===== src/rtl/mem_access_unit_if.sv =====
// mem_access_unit_if
//   Data/instruction-address bus between the M-stage access unit (initiator)
//   and the memory / timer responder.
//   m_data_addr    initiator -> responder  byte address of the access
//   m_data_wdata   initiator -> responder  lane-replicated store data
//   m_data_byteen  initiator -> responder  per-byte write enables (0 = no write)
//   m_data_rdata   responder -> initiator  read word at m_data_addr, same cycle
//   m_inst_addr    initiator -> responder  PC of the M-stage instruction
interface mem_access_unit_if;
  logic [31:0] m_data_addr;
  logic [31:0] m_data_wdata;
  logic [3:0]  m_data_byteen;
  logic [31:0] m_data_rdata;
  logic [31:0] m_inst_addr;

  modport master (
    output m_data_addr,
    output m_data_wdata,
    output m_data_byteen,
    output m_inst_addr,
    input  m_data_rdata
  );

  modport slave (
    input  m_data_addr,
    input  m_data_wdata,
    input  m_data_byteen,
    input  m_inst_addr,
    output m_data_rdata
  );
endinterface


===== src/rtl/mem_access_unit.sv =====
// mem_access_unit
//   M-stage data-bus initiator of the pipelined MIPS core. Builds address,
//   lane-replicated store data and byte enables, detects AdEL/AdES, and
//   registers the raw read word into the M->W stage where it is extracted and
//   sign/zero extended.
// Ports
//   clk, reset      clock (rising edge) and asynchronous active-high reset
//   m_op            0 none, 1 LW, 2 LH, 3 LHU, 4 LB, 5 LBU, 6 SW, 7 SH, 8 SB
//   m_addr          effective address; m_addr_ovf flags overflow in its add
//   m_wdata_raw     rt value used as store data
//   m_pc            PC of the M-stage instruction
//   req             CP0 flush this cycle; suppresses writes and load results
//   bus             master side of the data bus (addr/wdata/byteen/rdata/inst)
//   m_exc_code      0 none, 4 AdEL, 5 AdES (combinational)
//   w_load_we       W-stage load result valid
//   w_load_data     extended W-stage load result (0 when not valid)
//   w_pc            PC of the instruction now in W
module mem_access_unit #(
  parameter logic [31:0] DM_END   = 32'h0000_2FFF,
  parameter logic [31:0] TC0_BASE = 32'h0000_7F00,
  parameter logic [31:0] TC1_BASE = 32'h0000_7F10
) (
  input  logic               clk,
  input  logic               reset,
  input  logic [3:0]         m_op,
  input  logic [31:0]        m_addr,
  input  logic               m_addr_ovf,
  input  logic [31:0]        m_wdata_raw,
  input  logic [31:0]        m_pc,
  input  logic               req,
  mem_access_unit_if.master  bus,
  output logic [4:0]         m_exc_code,
  output logic               w_load_we,
  output logic [31:0]        w_load_data,
  output logic [31:0]        w_pc
);

  localparam logic [3:0] OP_LW  = 4'd1;
  localparam logic [3:0] OP_LH  = 4'd2;
  localparam logic [3:0] OP_LHU = 4'd3;
  localparam logic [3:0] OP_LB  = 4'd4;
  localparam logic [3:0] OP_LBU = 4'd5;
  localparam logic [3:0] OP_SW  = 4'd6;
  localparam logic [3:0] OP_SH  = 4'd7;
  localparam logic [3:0] OP_SB  = 4'd8;

  localparam logic [4:0] EXC_NONE = 5'd0;
  localparam logic [4:0] EXC_ADEL = 5'd4;
  localparam logic [4:0] EXC_ADES = 5'd5;

  logic [1:0]  off;
  logic        is_load;
  logic        is_store;
  logic        word_op;
  logic        half_op;
  logic        misaligned;
  logic        in_dm;
  logic        in_tc;
  logic        tc_count;
  logic        addr_bad;
  logic [3:0]  store_lanes;

  logic        w_valid;
  logic [31:0] w_rdata;
  logic [1:0]  w_off;
  logic [3:0]  w_op;
  logic [15:0] w_half;
  logic [7:0]  w_byte;

  assign off      = m_addr[1:0];
  assign is_load  = (m_op >= OP_LW) && (m_op <= OP_LBU);
  assign is_store = (m_op >= OP_SW) && (m_op <= OP_SB);
  assign word_op  = (m_op == OP_LW) || (m_op == OP_SW);
  assign half_op  = (m_op == OP_LH) || (m_op == OP_LHU) || (m_op == OP_SH);

  // Address classification. Timers only accept full-word accesses, and the
  // count register at +8 of each timer is read-only.
  assign misaligned = (word_op && (off != 2'b00)) || (half_op && off[0]);
  assign in_dm      = (m_addr <= DM_END);
  assign in_tc      = ((m_addr >= TC0_BASE) && (m_addr <= TC0_BASE + 32'd11)) ||
                      ((m_addr >= TC1_BASE) && (m_addr <= TC1_BASE + 32'd11));
  assign tc_count   = (m_addr == TC0_BASE + 32'd8) || (m_addr == TC1_BASE + 32'd8);
  assign addr_bad   = m_addr_ovf || misaligned || !(in_dm || in_tc) ||
                      (in_tc && !word_op) || (is_store && tc_count);

  // Every address fault shares one code; only the op type separates AdEL
  // from AdES.
  always_comb begin
    m_exc_code = EXC_NONE;
    if (addr_bad && is_load) begin
      m_exc_code = EXC_ADEL;
    end else if (addr_bad && is_store) begin
      m_exc_code = EXC_ADES;
    end
  end

  // Store lane selection and data replication so the responder can take the
  // lane it needs without shifting.
  always_comb begin
    store_lanes       = 4'b0000;
    bus.m_data_wdata  = m_wdata_raw;
    case (m_op)
      OP_SW: begin
        store_lanes = 4'b1111;
      end
      OP_SH: begin
        store_lanes      = off[1] ? 4'b1100 : 4'b0011;
        bus.m_data_wdata = {m_wdata_raw[15:0], m_wdata_raw[15:0]};
      end
      OP_SB: begin
        store_lanes      = 4'b0001 << off;
        bus.m_data_wdata = {4{m_wdata_raw[7:0]}};
      end
      default: begin
        store_lanes = 4'b0000;
      end
    endcase
  end

  // A flush or reset must never let a write reach the responder, and a
  // faulting store must not commit either.
  assign bus.m_data_byteen = (reset || req || (m_exc_code != EXC_NONE)) ? 4'b0000 : store_lanes;
  assign bus.m_data_addr   = m_addr;
  assign bus.m_inst_addr   = m_pc;

  // M->W stage register; the M stage never stalls so it loads every cycle.
  always_ff @(posedge clk or posedge reset) begin
    if (reset) begin
      w_valid <= 1'b0;
      w_rdata <= 32'd0;
      w_off   <= 2'd0;
      w_op    <= 4'd0;
      w_pc    <= 32'd0;
    end else begin
      w_valid <= is_load && (m_exc_code == EXC_NONE) && !req;
      w_rdata <= bus.m_data_rdata;
      w_off   <= off;
      w_op    <= m_op;
      w_pc    <= m_pc;
    end
  end

  assign w_half = w_off[1] ? w_rdata[31:16] : w_rdata[15:0];

  always_comb begin
    w_byte = w_rdata[7:0];
    case (w_off)
      2'd0: w_byte = w_rdata[7:0];
      2'd1: w_byte = w_rdata[15:8];
      2'd2: w_byte = w_rdata[23:16];
      2'd3: w_byte = w_rdata[31:24];
      default: w_byte = w_rdata[7:0];
    endcase
  end

  // Extraction is gated by the registered valid so a squashed or faulting
  // load reads back as zero.
  always_comb begin
    w_load_data = 32'd0;
    if (w_valid) begin
      case (w_op)
        OP_LW:   w_load_data = w_rdata;
        OP_LH:   w_load_data = {{16{w_half[15]}}, w_half};
        OP_LHU:  w_load_data = {16'd0, w_half};
        OP_LB:   w_load_data = {{24{w_byte[7]}}, w_byte};
        OP_LBU:  w_load_data = {24'd0, w_byte};
        default: w_load_data = 32'd0;
      endcase
    end
  end

  assign w_load_we = w_valid;

endmodule


===== src/flat_wrapper.sv =====
// flat-port wrapper written by rule: the top's interface ports become plain ports
module mem_access_unit_flat 
#(
  parameter logic [31:0] DM_END   = 32'h0000_2FFF,
  parameter logic [31:0] TC0_BASE = 32'h0000_7F00,
  parameter logic [31:0] TC1_BASE = 32'h0000_7F10
)
  (clk, reset, m_op, m_addr, m_addr_ovf, m_wdata_raw, m_pc, req, m_exc_code, w_load_we, w_load_data, w_pc, bus_m_data_addr, bus_m_data_wdata, bus_m_data_byteen, bus_m_inst_addr, bus_m_data_rdata);
  mem_access_unit_if bus_i ();
  input  logic clk;
  input  logic reset;
  input  logic [3:0] m_op;
  input  logic [31:0] m_addr;
  input  logic m_addr_ovf;
  input  logic [31:0] m_wdata_raw;
  input  logic [31:0] m_pc;
  input  logic req;
  output logic [4:0] m_exc_code;
  output logic w_load_we;
  output logic [31:0] w_load_data;
  output logic [31:0] w_pc;
  output wire logic [$bits(bus_i.m_data_addr)-1:0] bus_m_data_addr;
  output wire logic [$bits(bus_i.m_data_wdata)-1:0] bus_m_data_wdata;
  output wire logic [$bits(bus_i.m_data_byteen)-1:0] bus_m_data_byteen;
  output wire logic [$bits(bus_i.m_inst_addr)-1:0] bus_m_inst_addr;
  input wire logic [$bits(bus_i.m_data_rdata)-1:0] bus_m_data_rdata;
  assign bus_m_data_addr = bus_i.m_data_addr;
  assign bus_m_data_wdata = bus_i.m_data_wdata;
  assign bus_m_data_byteen = bus_i.m_data_byteen;
  assign bus_m_inst_addr = bus_i.m_inst_addr;
  assign bus_i.m_data_rdata = bus_m_data_rdata;
  mem_access_unit #(.DM_END(DM_END), .TC0_BASE(TC0_BASE), .TC1_BASE(TC1_BASE)) u_core (.clk(clk), .reset(reset), .m_op(m_op), .m_addr(m_addr), .m_addr_ovf(m_addr_ovf), .m_wdata_raw(m_wdata_raw), .m_pc(m_pc), .req(req), .bus(bus_i), .m_exc_code(m_exc_code), .w_load_we(w_load_we), .w_load_data(w_load_data), .w_pc(w_pc));
endmodule

===== config.mk =====
export PLATFORM = ihp-sg13g2
export DESIGN_NAME = mem_access_unit_flat
export DESIGN_NICKNAME = d
export VERILOG_FILES = /design/src/rtl/mem_access_unit_if.sv /design/src/rtl/mem_access_unit.sv /design/src/flat_wrapper.sv
export SDC_FILE = /design/constraint.sdc
export NUM_CORES = 1
export LEC_CHECK = 0
export BUFFER_PORTS_ARGS = -buffer_cell sg13g2_buf_4
export CORE_ASPECT_RATIO = 0.5
export CORE_MARGIN = 20
export CORE_UTILIZATION = 24
export CTS_BUF_LIST = sg13g2_buf_4 sg13g2_buf_8
export DETAILED_ROUTE_END_ITERATION = 8
export HOLD_SLACK_MARGIN = 0.06
export PLACE_DENSITY = 0.53
export SLEW_MARGIN = 30
export SYNTH_ARGS = -nofsm -noshare
export SYNTH_HDL_FRONTEND = slang
export SYNTH_SLANG_ARGS = --single-unit

===== constraint.sdc =====
create_clock -name clk -period 2.25 [get_ports clk]
set_input_delay 0.45 -clock clk [delete_from_list [all_inputs] [get_ports clk]]
set_output_delay 0.45 -clock clk [all_outputs]
set_load 0.02 [all_outputs]

==> flow_summary.yaml <==
outcome:
  status: "complete, but fails checks"
  violations: "fanout limit"
sta:
  maxSlewHeadroom_pct: 83.91
  slew_viol_final: 0
  period_needed_ps: 2025
  setup_violations: 0
  tightest_slew_ps: 403.5
  rsz0062_at_grt: "false"
  drv_fanout: 1
  post-route-period-util_pct: 89.98
  hold_viol_final: 0
  tns_ps: 0
  fmax_mhz: 493.9
grt:
  grt_pass1_vias: 3845
  overflow: 0
  grt_pass1_wl_um: 33590
  grt.total_usage_pct: 7.331
  antenna_found_initial: 0
  grt_max_degree: 17
setup_path:
  critPathMaxFanout: 7
  cp.depth: 9
  start_kind: "input port"
  worst_path_max_delay_cell: "nor4_1"
  end_kind: "primary output"
  crit_required_ps: 1800
  worstPathCellList: "buf_4 -> nor4_1 -> and3_1 -> nand4_1 -> a221oi_1 -> o21ai_1 -> buf_4 -> a21oi_1 -> buf_4"
  crit_start: "m_addr[15]"
  crit_arrival_ps: 1570
  cp.buffers_inverters: 3
  cpPeakStageDelay_ps: 260
  path_class: "input port to primary output"
  path_delay_family: "simple AND/OR/NAND/NOR gates"
  cp_common_cell: "buf_4"
logic_synthesis:
  syn-cell-area_mm2: 0.006383
  syn_avg_cell_area_um2: 16.89
  yosysWarnings: 1
  synthDominantCellAreaShare_pct: 54.50
  ys_seq_area_share_pct: 54.50
  syn_inst: 378
  yosys_register_bits: 71
  synth_area_leaders: "dfrbpq_1, buf_1, mux2_1, a21oi_1, nor2_1"
  synth_cell_types: 29
  synth_top_area_cell: "dfrbpq_1"
placement:
  dp_hpwl_um: 21490
  portBuffers: 300
  dpl_cell_area_mm2: 0.01031
  gp_congestion: 0.6169
  dp_cells: 623
route:
  ant_nets: 0
  wire_per_inst_um: 37.18
  vias: 3511
  drcViolationCount: 0
  drt_pass1_iterations: 4
  viasPerCell: 5.393
  dr.first_iter.drc_count: 136
  wirelength_um: 24200
pwr:
  powerDensity_mw_per_mm2: 292.6
  ir_worst_vdd_mv: 22.85
  p_total_mw: 3.155
  power.leakage_nw: 999.5
finish:
  fin_cells: 651
  antennaDiodeCount: 0
  nFillCells: 1556
  drive_gt1_share_pct: 49.77
  final_common_cell: "buf_4"
  final_cell_mix: "buf_4, dfrbpq_1, a21oi_1, nor2_1, buf_1"
  final_area_mm2: 0.01078
  register_area_mm2: 0.003478
  fin_nets: 780
  multi_input_area_mm2: 0.002179
  final_util_pct: 42.69
  areaGrowthSynthToFinish_pct: 68.93
floorplan:
  fp.dieW_um: 270.6
  die_area_mm2: 0.04203
  rows: 29
  ios: 306
  die_y_um: 155.3
  start_util_pct: 25.27
  core_area_mm2: 0.02526
  nWellTaps: 0
clocking:
  clk_pin_slew_ps: 30
  cts.sinks: 71
  htreeDepth: 4
  cts_buffers: 17
  cts_buffer_depth: 2
  postCtsHoldBufs: 0
  cts_tree: "built"
  cts_root_buffer: "buf_8"
hold_path:
  hp-class: "input port to flop"
  min-delay-start: "bus_m_data_rdata[28]"
  holdPathStages: 1
run:
  drv_cap: 0
[worst paths after layout]
check	endpoint	slack (ps)
max	bus_m_data_byteen[2]	230
min	u_core.w_rdata[28]$_DFF_PP0_	320
max in group asynchronous	u_core.w_rdata[6]$_DFF_PP0_	1180
min in group asynchronous	u_core.w_load_we$_DFF_PP0_	550
[stage by stage]
| stage | worst slack [ps] | hold WS [ps] |
|---|---|---|
| after global placement | 186.3 | 542.6 |
| after CTS | 104.1 | 305.6 |
| after detailed placement | 106.8 | 542.7 |
| after floorplan | 354.4 | 482.2 |
| final | 225.4 | 315.2 |
| after global routing | 67.18 | 296.9 |
[kinds of logic (layout without fill, tap and decap cells)]
logic type | Yosys count | after routing | synth area share [%]
AND/OR/NAND/NOR | 108 | 108 | 14.84
buffers and inverters | 98 | 369 | 11.26
AO/OA/AOI/OAI | 77 | 77 | 12.50
flip-flops | 71 | 71 | 54.50
multiplexers | 22 | 22 | 6.567
other | 1 | 3 | 0.1137
XOR/XNOR | 1 | 1 | 0.2274
[timing repair]
action | 4_1_cts | 5_1_grt
endpoints found under the setup margin | 0 | 4
resized for setup | 0 | 0
setup buffers | 0 | 2
[registers in the layout, indices dropped and copies added (netlist names)]
signal            cells
u_core.w_rdata       32
u_core.w_pc          32
u_core.w_off          2
u_core.w_op           4
u_core.w_load_we      1
[synth_stat cells]
cell type / count
nor2b_1: 6
buf_2: 3
nand4_1: 2
mux4_1: 1
nor3_2: 2
and2_1: 7
tielo: 1
buf_4: 3
inv_1: 11
nor4_1: 5
nor2_2: 1
mux2_1: 21
nand2b_1: 11
nor3_1: 3
nor2_1: 34
dfrbpq_1: 71
nor4_2: 3
nand3_1: 4
a22oi_1: 21
a21o_1: 2
and3_1: 1
xnor2_1: 1
or2_1: 3
buf_1: 81
o21ai_1: 9
a221oi_1: 10
nand2_1: 25
a21oi_1: 35
nand3b_1: 1
[metal layers]
| metal | GRT usage [%] | routed length (um) | up-vias |
|---|---|---|---|
| Metal5 | 0 | 0 | - |
| Metal1 | - | - | 1832 |
| Metal2 | 21.47 | 15740 | 1640 |
| Metal4 | 0 | 294 | 0 |
| Metal3 | 9.331 | 8169 | 39 |
[where the power goes]
part / total (mW) / switching [mW] / internal (mW)
Combinational: 0.502 / 0.228 / 0.274
Sequential: 1.75 / 0.0212 / 1.73
Clock: 0.906 / 0.344 / 0.561
Total: 3.16 / 0.594 / 2.56
[area by class of cell]
class	count	area share, %
flip-flops and latches	71	32.26
inverters	11	0.5553
tie cells	3	0.2019
clock buffers	17	3.719
clock inverters	9	0.4543
repair buffers	332	42.60
multi-input cells	208	20.21
(Power assumes the default switching activity.)
